==> src/rtl/if_prefetch.sv <==
// Instruction-fetch prefetch buffer: runs fetch_pc ahead of decode into a DEPTH-entry FIFO.
// Latency: word enqueued on edge N is visible on instr after N; redirect adds one bubble cycle.
// Backpressure: stops enqueueing when full or fetch_en=0; drain via instr_valid/instr_ready.
module if_prefetch #(
  parameter int          DEPTH     = 4,
  parameter logic [31:0] TEXT_BASE = 32'h0040_0000
) (
  input  logic                     clk,
  input  logic                     rst_n,
  input  logic                     fetch_en,
  input  logic                     redirect,
  input  logic [31:0]              redirect_pc,
  output logic [10:0]              imem_addr,
  input  logic [31:0]              imem_rd,
  output logic                     instr_valid,
  output logic [31:0]              instr,
  output logic [31:0]              instr_pc,
  input  logic                     instr_ready,
  output logic [$clog2(DEPTH):0]   fifo_count
);

  localparam int PW = $clog2(DEPTH);
  localparam int CW = PW + 1;

  logic [31:0]   fetch_pc_q, fetch_pc_d;
  logic [PW-1:0] rd_ptr_q, rd_ptr_d;
  logic [PW-1:0] wr_ptr_q, wr_ptr_d;
  logic [CW-1:0] count_q, count_d;
  logic [31:0]   pc_mem_q   [DEPTH];
  logic [31:0]   word_mem_q [DEPTH];

  logic [31:0]   pc_offset;
  logic          push;
  logic          pop;

  // Byte offset from TEXT_BASE; word index taken modulo 2048 so out-of-range PCs alias.
  assign pc_offset = fetch_pc_q - TEXT_BASE;
  assign imem_addr = 11'((pc_offset >> 2) & 32'h0000_07FF);

  // No full-bypass: a full FIFO never accepts a push, even alongside a pop.
  assign push = fetch_en && !redirect && (count_q < CW'(DEPTH));
  assign pop  = instr_valid && instr_ready;

  assign instr_valid = (count_q != '0);
  assign instr       = word_mem_q[rd_ptr_q];
  assign instr_pc    = pc_mem_q[rd_ptr_q];
  assign fifo_count  = count_q;

  // Next-state for PC, pointers and occupancy; redirect overrides push and pop.
  always_comb begin
    fetch_pc_d = fetch_pc_q;
    rd_ptr_d   = rd_ptr_q;
    wr_ptr_d   = wr_ptr_q;
    count_d    = count_q;
    if (redirect) begin
      // Masking keeps the target word-aligned regardless of the low two bits.
      fetch_pc_d = redirect_pc & 32'hFFFF_FFFC;
      rd_ptr_d   = '0;
      wr_ptr_d   = '0;
      count_d    = '0;
    end else begin
      if (push) begin
        fetch_pc_d = fetch_pc_q + 32'd4;
        wr_ptr_d   = wr_ptr_q + 1'b1;
      end
      if (pop) begin
        rd_ptr_d = rd_ptr_q + 1'b1;
      end
      case ({push, pop})
        2'b10:   count_d = count_q + 1'b1;
        2'b01:   count_d = count_q - 1'b1;
        default: count_d = count_q;
      endcase
    end
  end

  // State registers; reset clears every FIFO entry so the head reads zero.
  always_ff @(posedge clk or negedge rst_n) begin
    if (!rst_n) begin
      fetch_pc_q <= TEXT_BASE;
      rd_ptr_q   <= '0;
      wr_ptr_q   <= '0;
      count_q    <= '0;
      for (int i = 0; i < DEPTH; i++) begin
        pc_mem_q[i]   <= '0;
        word_mem_q[i] <= '0;
      end
    end else begin
      fetch_pc_q <= fetch_pc_d;
      rd_ptr_q   <= rd_ptr_d;
      wr_ptr_q   <= wr_ptr_d;
      count_q    <= count_d;
      if (push) begin
        pc_mem_q[wr_ptr_q]   <= fetch_pc_q;
        word_mem_q[wr_ptr_q] <= imem_rd;
      end
    end
  end

endmodule

==> config.mk <==
export PLATFORM = ihp-sg13g2
export DESIGN_NAME = if_prefetch
export DESIGN_NICKNAME = d
export VERILOG_FILES = /design/src/rtl/if_prefetch.sv
export SDC_FILE = /design/constraint.sdc
export NUM_CORES = 1
export LEC_CHECK = 0
export BUFFER_PORTS_ARGS = -buffer_cell sg13g2_buf_2
export CAP_MARGIN = 20
export CORE_MARGIN = 25
export CORE_UTILIZATION = 35
export CTS_CLUSTER_DIAMETER = 200
export DETAILED_ROUTE_END_ITERATION = 7
export PLACE_DENSITY = 0.64
export REMOVE_ABC_BUFFERS = 1
export SLEW_MARGIN = 25
export SYNTH_ARGS = -nofsm -noshare
export SYNTH_HDL_FRONTEND = slang
export SYNTH_SLANG_ARGS = --single-unit
==> constraint.sdc <==
create_clock -name clk -period 2.9 [get_ports clk]
set_input_delay 0.29 -clock clk [delete_from_list [all_inputs] [get_ports clk]]
set_output_delay 0.29 -clock clk [all_outputs]
set_load 0.05 [all_outputs]
# == Yosys cells after proc, flatten, opt, wreduce, memory -nomap -nowiden ==
# Index checks and enable logic that the tools add are counted.
# totals
ff_bits,295
in_bits,69
out_inout_bits,79
elab_cells,53
# op_classes
add_sub_neg,6
n_lt_le_gt_ge,4
eq_ne,2
n_mux,18
bitwise_logic,2
reduce_logical,9
# op_table
operator,count
bitwise mux 128 bit,2
2-to-1 mux 32 bit,7
binary-select mux 32 bit (select 2 bit),2
demux 32 bit (select 2 bit),1
adder 32 x 3 -> 32 bit (second input constant),1
subtractor 13 x 1 -> 13 bit (second input constant),1
2-to-1 mux 2 bit,4
greater-or-equal comparator 3 bit (second input constant),2
NOT 2 -> 3 bit,2
case mux 3 bit (2 select lines),1
nonzero test 3 bit,2
adder 2 x 1 -> 2 bit (second input constant),2
logical AND 1 bit,4
nonzero test 2 bit,2
adder 3 x 1 -> 3 bit (second input constant),1
< comparator 3 x 1 -> 1 bit (second input constant),1
< comparator 3 bit (second input constant),1
2-to-1 mux 3 bit,1
subtractor 3 x 1 -> 3 bit (second input constant),1
equality test 2 x 1 -> 1 bit (second input constant),1
equality test 2 bit (second input constant),1
logical NOT 1 bit,1

# == Longest topological paths before layout ==
# Gate-level depths: netlist (run 1).
# logic_depth
word_depth,6
ltp_mapped,8
mapped_depth_nobuf,5

# == Least setup slack after synthesis (run 1) ==
# Ideal clock, no wire load.
# synth_path
path_kind,register to register
from,"register count_q[2], in the netlist fifo_count[2]"
to,register fetch_pc_q[17]
setup_time_ps,128
t_arrival_ps,1227
required_time_ps,2772
path_slack_ps,1544
path_stages_with_launch,7
n_path_buf,1
synth_period_minus_slack_ps,1356
path_cell_list,dfrbpq_1 > nand2b_2 > buf_8 > nor4_2 > nand4_1 > xor2_1 > o21ai_1
# synth_via
elab_chain_len,3
# synth_lines
element,line_no,rtl
start: declaration,28,"logic [CW-1:0] count_q, count_d;"
start signal: assignment,92,count_q <= count_d;
< comparator 3 bit,41,assign push = fetch_en && !redirect && (count_q < CW'(DEPTH));
logical AND 1 bit,41,
nonzero test 2 bit (no line),--,
end signal: assignment,89,fetch_pc_q <= fetch_pc_d;
end: declaration,25,"logic [31:0] fetch_pc_q, fetch_pc_d;"
# Every way passes these cells.
# A chain may end at the register's enable or synchronous reset.

# == Worst setup path in the final report (run 1) ==
# layout_path
from,register rd_ptr_q[0]
to,output port instr[20]
# layout_via
elab_chain_len,4
# layout_lines
element,line_no,rtl
start: declaration,26,"logic [PW-1:0] rd_ptr_q, rd_ptr_d;"
start signal: assignment,90,rd_ptr_q <= rd_ptr_d;
NOT 2 -> 3 bit (not written as such),45,assign instr = word_mem_q[rd_ptr_q];
binary-select mux 32 bit (select 2 bit),45,
2-to-1 mux 32 bit (not written as such) (2 in series),45,
end: declaration,16,"output logic [31:0] instr,"
# Every way passes these cells. The select of a mux whose other input is x is not followed.

==> results of run 1 <==
[final cells by class]
type	instances	area share [%]
Sequential cell	285	51.8
Multi-Input combinational cell	491	32.2
Timing Repair Buffer	268	8.29
Clock buffer	50	7.60
Inverter	5	0.101
Tie cell	2	0.0538
[sequential cells by signal, indices dropped and copies added, names as in the netlist]
| name | flops |
|---|---|
| pc_mem_q | 120 |
| fetch_pc_q | 30 |
| wr_ptr_q | 2 |
| rd_ptr_q | 2 |
| word_mem_q | 128 |
| fifo_count | 3 |
[worst reg2reg max path, delay by kind of cell (launching register included)]
kind / cells / stage delay [ns]
AO/OA/AOI/OAI: 1 / 0.08
AND/OR/NAND/NOR: 3 / 1.03
buffers and inverters: 1 / 0.28
flip-flops: 1 / 0.28
XOR/XNOR: 1 / 0.14
[worst max path at each step]
stage,from,to,slack [ns],depth (start not counted)
after floorplan,fifo_count[2]$_DFFE_PN0P_,pc_mem_q[22]$_DFFE_PN0P_,-0.24,4
after global placement,fetch_pc_q[8]$_DFFE_PN0P_,fetch_pc_q[24]$_DFFE_PN0P_,1.01,6
after detailed placement,redirect,word_mem_q[86]$_DFFE_PN0P_,0.97,7
after CTS,rd_ptr_q[0]$_DFFE_PN0P_,instr[20],0.70,4
after global routing,rd_ptr_q[0]$_DFFE_PN0P_,instr[20],0.65,4
final,rd_ptr_q[0]$_DFFE_PN0P_,instr[20],0.78,4
[per-layer routing]
| layer | share of wire [%] | track usage, % |
|---|---|---|
| Metal5 | 0 | 0 |
| Metal4 | 0.40 | 0 |
| Metal3 | 50 | 10.7 |
| Metal2 | 49 | 12.9 |
[stage by stage]
step                hold WS [ns]  utilization, %
finish                     0.128            40.5
global placement           0.272            37.4
floorplan                  0.262               -
CTS                       0.0969            40.5
detailed placement         0.276            37.4
global route              0.0984            40.5
[kinds of logic after synthesis]
logic type / after synthesis / share of synthesized area, %
compound gates: 35 / 1.37
xor+xnor: 35 / 2.15
buf+inv: 102 / 4.16
flops: 285 / 59.1
mux: 309 / 29.0
other cells: 1 / 0.0307
simple gates: 112 / 4.24
[cell usage in the layout (no fill, tap or decap)]
cell / netlist / final
nor2_1: 13 / 13
nand4_1: 11 / 11
o21ai_1: 31 / 31
buf_16: 0 / 40
mux2_1: 247 / 247
nor3_2: 1 / 1
and2_1: 5 / 5
and3_1: 4 / 4
buf_8: 11 / 11
nand2b_2: 1 / 1
nor3_1: 7 / 7
buf_1: 58 / 116
a22oi_1: 1 / 1
mux4_1: 62 / 62
inv_1: 5 / 5
a21oi_1: 2 / 2
dfrbpq_1: 285 / 285
nor4_1: 1 / 1
nand3b_1: 4 / 4
buf_2: 24 / 151
xnor2_1: 9 / 9
tielo: 1 / 2
xor2_1: 26 / 26
nand3_1: 16 / 16
nor4_2: 2 / 2
nand2b_1: 3 / 3
nand2_1: 44 / 44
a21o_1: 1 / 1
[power by group through the flow]
stage / logic (mW) / clock network, mW / registers [mW]
after floorplan: 1.75 / 0 / 7.12
after global placement: 2.28 / 0 / 7.14
after detailed placement: 2.30 / 0 / 7.16
after CTS: 2.32 / 3.45 / 7.12
after global routing: 2.44 / 3.59 / 7.20
final: 2.27 / 3.41 / 7.12
==> impl_metrics.ini, run 1 <==
[power]
p_int_mw = 10.1
p_comb_share_pct = 17.7
peakVddDrop_uv = 4380
power_density_mw_per_mm2 = 474
power_switching_mw = 2.69
p_leak_nw = 2680
seq_power_share_pct = 55.6
power_mw = 12.8
clkPwrFrac_pct = 26.7
switching_share_pct = 21.0

[logic_synthesis]
ys_top_cells_by_count = dfrbpq_1 (285), mux2_1 (247), mux4_1 (62)
yosys_warnings = 1
yosysSeqAreaShare_pct = 59.1
synthFlopType = dfrbpq_1
synthDistinctLibCells = 28
yosysTopAreaCell = dfrbpq_1
synth.avg_cell_area_sq_um = 26.9
ys_ff_latch = 285
synth_top_cell_area_share_pct = 59.1
netlist_top_cells_area = dfrbpq_1 (59%), mux2_1 (19%), mux4_1 (10%)
yosysMostFrequentCell = dfrbpq_1
syn_area_sq_mm = 0.0236
syn_inst = 879

[cells_and_area]
final_cells = 1101
final_area_sq_mm = 0.0270
regArea_sq_mm = 0.0140
multi_input_area_sq_mm = 0.00868
antennaDiodeCount = 0
final_nets = 1167
drive_above_1_share_pct = 18.7
syn_to_final_growth_pct = 14.1
fillers = 3840

[setup_path]
crit_top_cell = buf_1
startpoint_type = flip-flop
crit_type = flip-flop to output port
cp_max_fo = 8
reg2reg_to = fetch_pc_q[22]$_DFFE_PN1P_
cp_slowest_cell = buf_1
worst_setup_path_end_kind = output port
r2r_start = fetch_pc_q[8]$_DFFE_PN0P_
path_buf_inv = 3
critPathMaxStageDelay_ns = 0.39
critical_path_required_ns = 2.61
r2r_slack_ns = 0.95
worstPathArrival_ns = 1.83
crit_family = buffers and inverters
r2r_cells = 6
crit_chain = buf_1 > buf_1 > mux4_1 > buf_2

[routing]
metal3_length_mm = 22.0
wl_metal2_mm = 21.5
finalWirelength_mm = 43.6
drtIter0Drc = 281
firstDrtPassIters = 4
drc = 0
via_per_inst = 6.82
metal4WireLength_um = 175
antenna_left = 0
avgRoutedWirePerCell_um = 39.6
vias = 7506

[cts]
cts_buffers = 45
cts_resized = 0
cts_htree_levels = 3
clock_sinks = 285
post-cts-setup-buffers = 0
path_clk_slew_ns = 0.03
clock_path_buffers = 3
tritoncts = done
cts_hold_buf = 0
root_buffer = buf_8
worstSkewPairLatency_ns = 0.31

[grt]
grt_pass1_wl_mm = 65.6
first_global_vias = 8581
gr-total-overflow = 0
antenna_found_initial = 0
grt_max_degree = 9
grt_util_all_layers_pct = 5.86

[timing]
slew_violations = 0
drv_fanout = 0
finalHoldViolCount = 0
period_share_pct = 73.0
rsz0062_at_grt = false
setup_slack_ns = 0.783
relSlewSlack_pct = 74.3
fmax_mhz = 472
setup_tns_ns = 0
worstMarginPinSlew_ns = 0.644
finClkSkew_ns = 0.0103
period_needed_ns = 2.12
final-setup-viol-count = 0

[floorplan]
row_count = 68
initial_core_util_pct = 35.5
num_tap_cells = 0
die_w_um = 310
ios = 148
core_area_sq_mm = 0.0666
die_h_um = 310
die_area_sq_mm = 0.0960

[placement]
io_buffers = 143
dp_slack_ns = 0.973
dp_cells = 1051
hpwl_mm = 32.8
post_dp_cell_area_sq_mm = 0.0249
gp_congestion = 0.519

[flow_run]
drv_cap = 0

[hold_path]
hold_end = wr_ptr_q[1]$_DFFE_PN0P_
hold_class = input pin to flip-flop
holdCritStartpoint = redirect
worstHoldPathCells = 2

[run_status]
status = completed
(Power assumes the default switching activity.)
==> run 2: changes to the inputs <==
--- a/config.mk
+++ b/config.mk
@@ -5,13 +5,14 @@
 export SDC_FILE = /design/constraint.sdc
 export NUM_CORES = 1
 export LEC_CHECK = 0
+export ABC_AREA = 1
 export BUFFER_PORTS_ARGS = -buffer_cell sg13g2_buf_2
 export CAP_MARGIN = 20
 export CORE_MARGIN = 25
 export CORE_UTILIZATION = 35
 export CTS_CLUSTER_DIAMETER = 200
 export DETAILED_ROUTE_END_ITERATION = 7
-export PLACE_DENSITY = 0.64
+export PLACE_DENSITY = 0.66
 export REMOVE_ABC_BUFFERS = 1
 export SLEW_MARGIN = 25
 export SYNTH_ARGS = -nofsm -noshare
==> constraint.sdc (replaced) <==
create_clock -name clk -period 1.8 [get_ports clk]
set_input_delay 0.18 -clock clk [delete_from_list [all_inputs] [get_ports clk]]
set_output_delay 0.18 -clock clk [all_outputs]
set_load 0.05 [all_outputs]
==> run 2 against run 1 <==
- the run now ends with setup timing unresolved
- power grew 93%
- core utilization grew 2.6 points
- synthesized cell count grew 70%
==> impl_metrics.ini, run 2 <==
[run_status]
status = finished, violations left
violations = setup timing

[setup_path]
critical_path_required_ns = 1.99
worst_setup_path_end_kind = flip-flop
crit_type = flip-flop to flip-flop
cp_max_fo = 4
startpoint_type = flip-flop
worstPathArrival_ns = 2.39

[logic_synthesis]
synth.avg_cell_area_sq_um = 16.0
yosys_warnings = 1
yosysMostFrequentCell = nand2_1
synthFlopType = dfrbpq_1
syn_inst = 1491
synthDistinctLibCells = 21
yosysSeqAreaShare_pct = 58.4
syn_area_sq_mm = 0.0239
yosysTopAreaCell = dfrbpq_1
ys_top_cells_by_count = nand2_1 (352), dfrbpq_1 (285), o21ai_1 (225)
ys_ff_latch = 285
synth_top_cell_area_share_pct = 58.4
netlist_top_cells_area = dfrbpq_1 (58%), nand2_1 (11%), o21ai_1 (8.5%)

[timing]
finClkSkew_ns = 0.00795
fmax_mhz = 454
setup_tns_ns = -2.99
holdWs_ns = 0.0761
drv_fanout = 0
worstMarginPinSlew_ns = 0.255
period_needed_ns = 2.20
relSlewSlack_pct = 89.8
period_share_pct = 122
setup_slack_ns = -0.402
finalHoldViolCount = 0
rsz0062_at_grt = true
final-setup-viol-count = 11
slew_violations = 0

[cells_and_area]
syn_to_final_growth_pct = 20.8
final_util_pct = 43.1
biggestRegsByFlops = word_mem_q (128), pc_mem_q (120), fetch_pc_q (30)
final_nets = 1937
antennaDiodeCount = 0
multi_input_area_sq_mm = 0.00864
mostFrequentLayoutCell = nand2_1
regArea_sq_mm = 0.0140
final_area_sq_mm = 0.0289
fillers = 4077
drive_above_1_share_pct = 14.1
final_cell_mix = nand2_1 (348), dfrbpq_1 (282), buf_1 (262)
final_cells = 1871
largest_reg_flops = 128
regMostFlops = word_mem_q

[routing]
drc = 0
vias = 11900
via_per_inst = 6.35
wl_metal2_mm = 28.3
avgRoutedWirePerCell_um = 29.1
antenna_left = 0
metal4WireLength_mm = 1.31
metal3_length_mm = 24.8
firstDrtPassIters = 4
drtIter0Drc = 684
finalWirelength_mm = 54.4

[grt]
use_metal4_pct = 0.0480
first_global_vias = 12300
gr-usage-metal2_pct = 17.7
grt_pass1_wl_mm = 84.7
grt_busiest_layer = Metal2
grtUsagemetal3_pct = 11.9
antenna_found_initial = 0
gr-total-overflow = 0
grt_max_degree = 9
grt_util_all_layers_pct = 7.27

[placement]
gp_congestion = 0.520
io_buffers = 143
post_dp_cell_area_sq_mm = 0.0264
dp_cells = 1779
hpwl_mm = 41.6

[cts]
root_buffer = buf_8
tritoncts = done
path_clk_slew_ns = 0.03
clock_sinks = 285
cts_hold_buf = 0
worstSkewPairLatency_ns = 0.31
cts_buffers = 45
cts_htree_levels = 3
clock_path_buffers = 3

[floorplan]
die_w_um = 311
initial_core_util_pct = 35.7
die_area_sq_mm = 0.0969
die_h_um = 311
num_tap_cells = 0
row_count = 68
ios = 148
core_area_sq_mm = 0.0670

[power]
peakVddDrop_uv = 15500
p_leak_nw = 2550
power_density_mw_per_mm2 = 854

[hold_path]
hold_class = input pin to flip-flop

[flow_run]
drv_cap = 0
run 2: cell count changes in the layout (fill, tap and decap cells not counted), moves of 67 or more:
cell | previous run | this run
o21ai_1 | 31 | 225
buf_1 | 116 | 262
inv_1 | 5 | 74
mux2_1 | 247 | 0
nand2_1 | 44 | 348
a21oi_1 | 2 | 202
a22oi_1 | 1 | 68
run 2: cells by family after synthesis:
group	count (synthesis)	synth area share [%]
buffers and inverters	202	5.55
other	1	0.0304
AOI/OAI and AO/OA	507	19.9
and+or+nand+nor	490	15.7
DFF	285	58.4
xor gates and xnor gates	6	0.364
run 2: power by group:
group          internal [mW]  switching, mW  total, mW
Clock                   3.62           1.92       5.55
Sequential              12.0          0.850       12.8
Combinational           1.94           4.32       6.26
Total                   17.5           7.09       24.6
run 2: per-stage QoR:
| step | power, mW | setup slack, ns |
|---|---|---|
| floorplan | 16.9 | -3.01 |
| global placement | 19.0 | -0.380 |
| detailed placement | 19.2 | -0.414 |
| CTS | 24.8 | -0.267 |
| global route | 25.8 | -0.597 |
| finish | 24.6 | -0.402 |
run 2: cell type report:
class | instances | share of cell area (%)
timing repair buffer | 452 | 13.0
sequential | 285 | 48.4
clock buffer | 50 | 7.11
tie | 2 | 0.0503
inverter | 79 | 1.53
multi-input combinational | 1003 | 29.9
run 2: worst paths after layout:
kind	start	end	depth (start not counted)	slack [ns]
max in group asynchronous	rst_n	fetch_pc_q[8]$_DFFE_PN0P_	4	1.06
min	redirect_pc[9]	fetch_pc_q[9]$_DFFE_PN0P_	3	0.08
max	fetch_pc_q[3]$_DFFE_PN0P_	fetch_pc_q[30]$_DFFE_PN0P_	17	-0.40
min reg2reg	word_mem_q[121]$_DFFE_PN0P_	word_mem_q[121]$_DFFE_PN0P_	2	0.29
min in group asynchronous	rst_n	fetch_pc_q[29]$_DFFE_PN0P_	2	0.27
max reg2reg	fetch_pc_q[3]$_DFFE_PN0P_	fetch_pc_q[30]$_DFFE_PN0P_	17	-0.40
run 2: worst max-delay path, stage by stage (launching register included):
cell,delay (ns)
dfrbpq_2,0.19
nand2_2,0.05
nor3_2,0.11
nand4_1,0.18
nor3_2,0.14
nand4_1,0.12
buf_2,0.11
nor3_2,0.11
nand4_1,0.20
nor3_2,0.14
nand4_1,0.18
nor3_2,0.15
buf_1,0.11
nand3_1,0.08
nand2_1,0.05
nand3_1,0.07
nand2_1,0.05
nand2_1,0.04
run 2: per-layer routing:
| metal | vias up | part of all wire (%) |
|---|---|---|
| Metal1 | 6000 | - |
| Metal2 | 5645 | 52 |
| Metal3 | 226 | 46 |
| Metal4 | 5 | 2.4 |
| Metal5 | - | 0.039 |
run 2: timing repair:
action                                  CTS  global route
gates resized for setup                  13            21
setup buffers                            67             8
endpoints found under the setup margin   11            94
pin swaps                                 5            11
cloned                                    0             0
hold endpoints to repair                  0             0
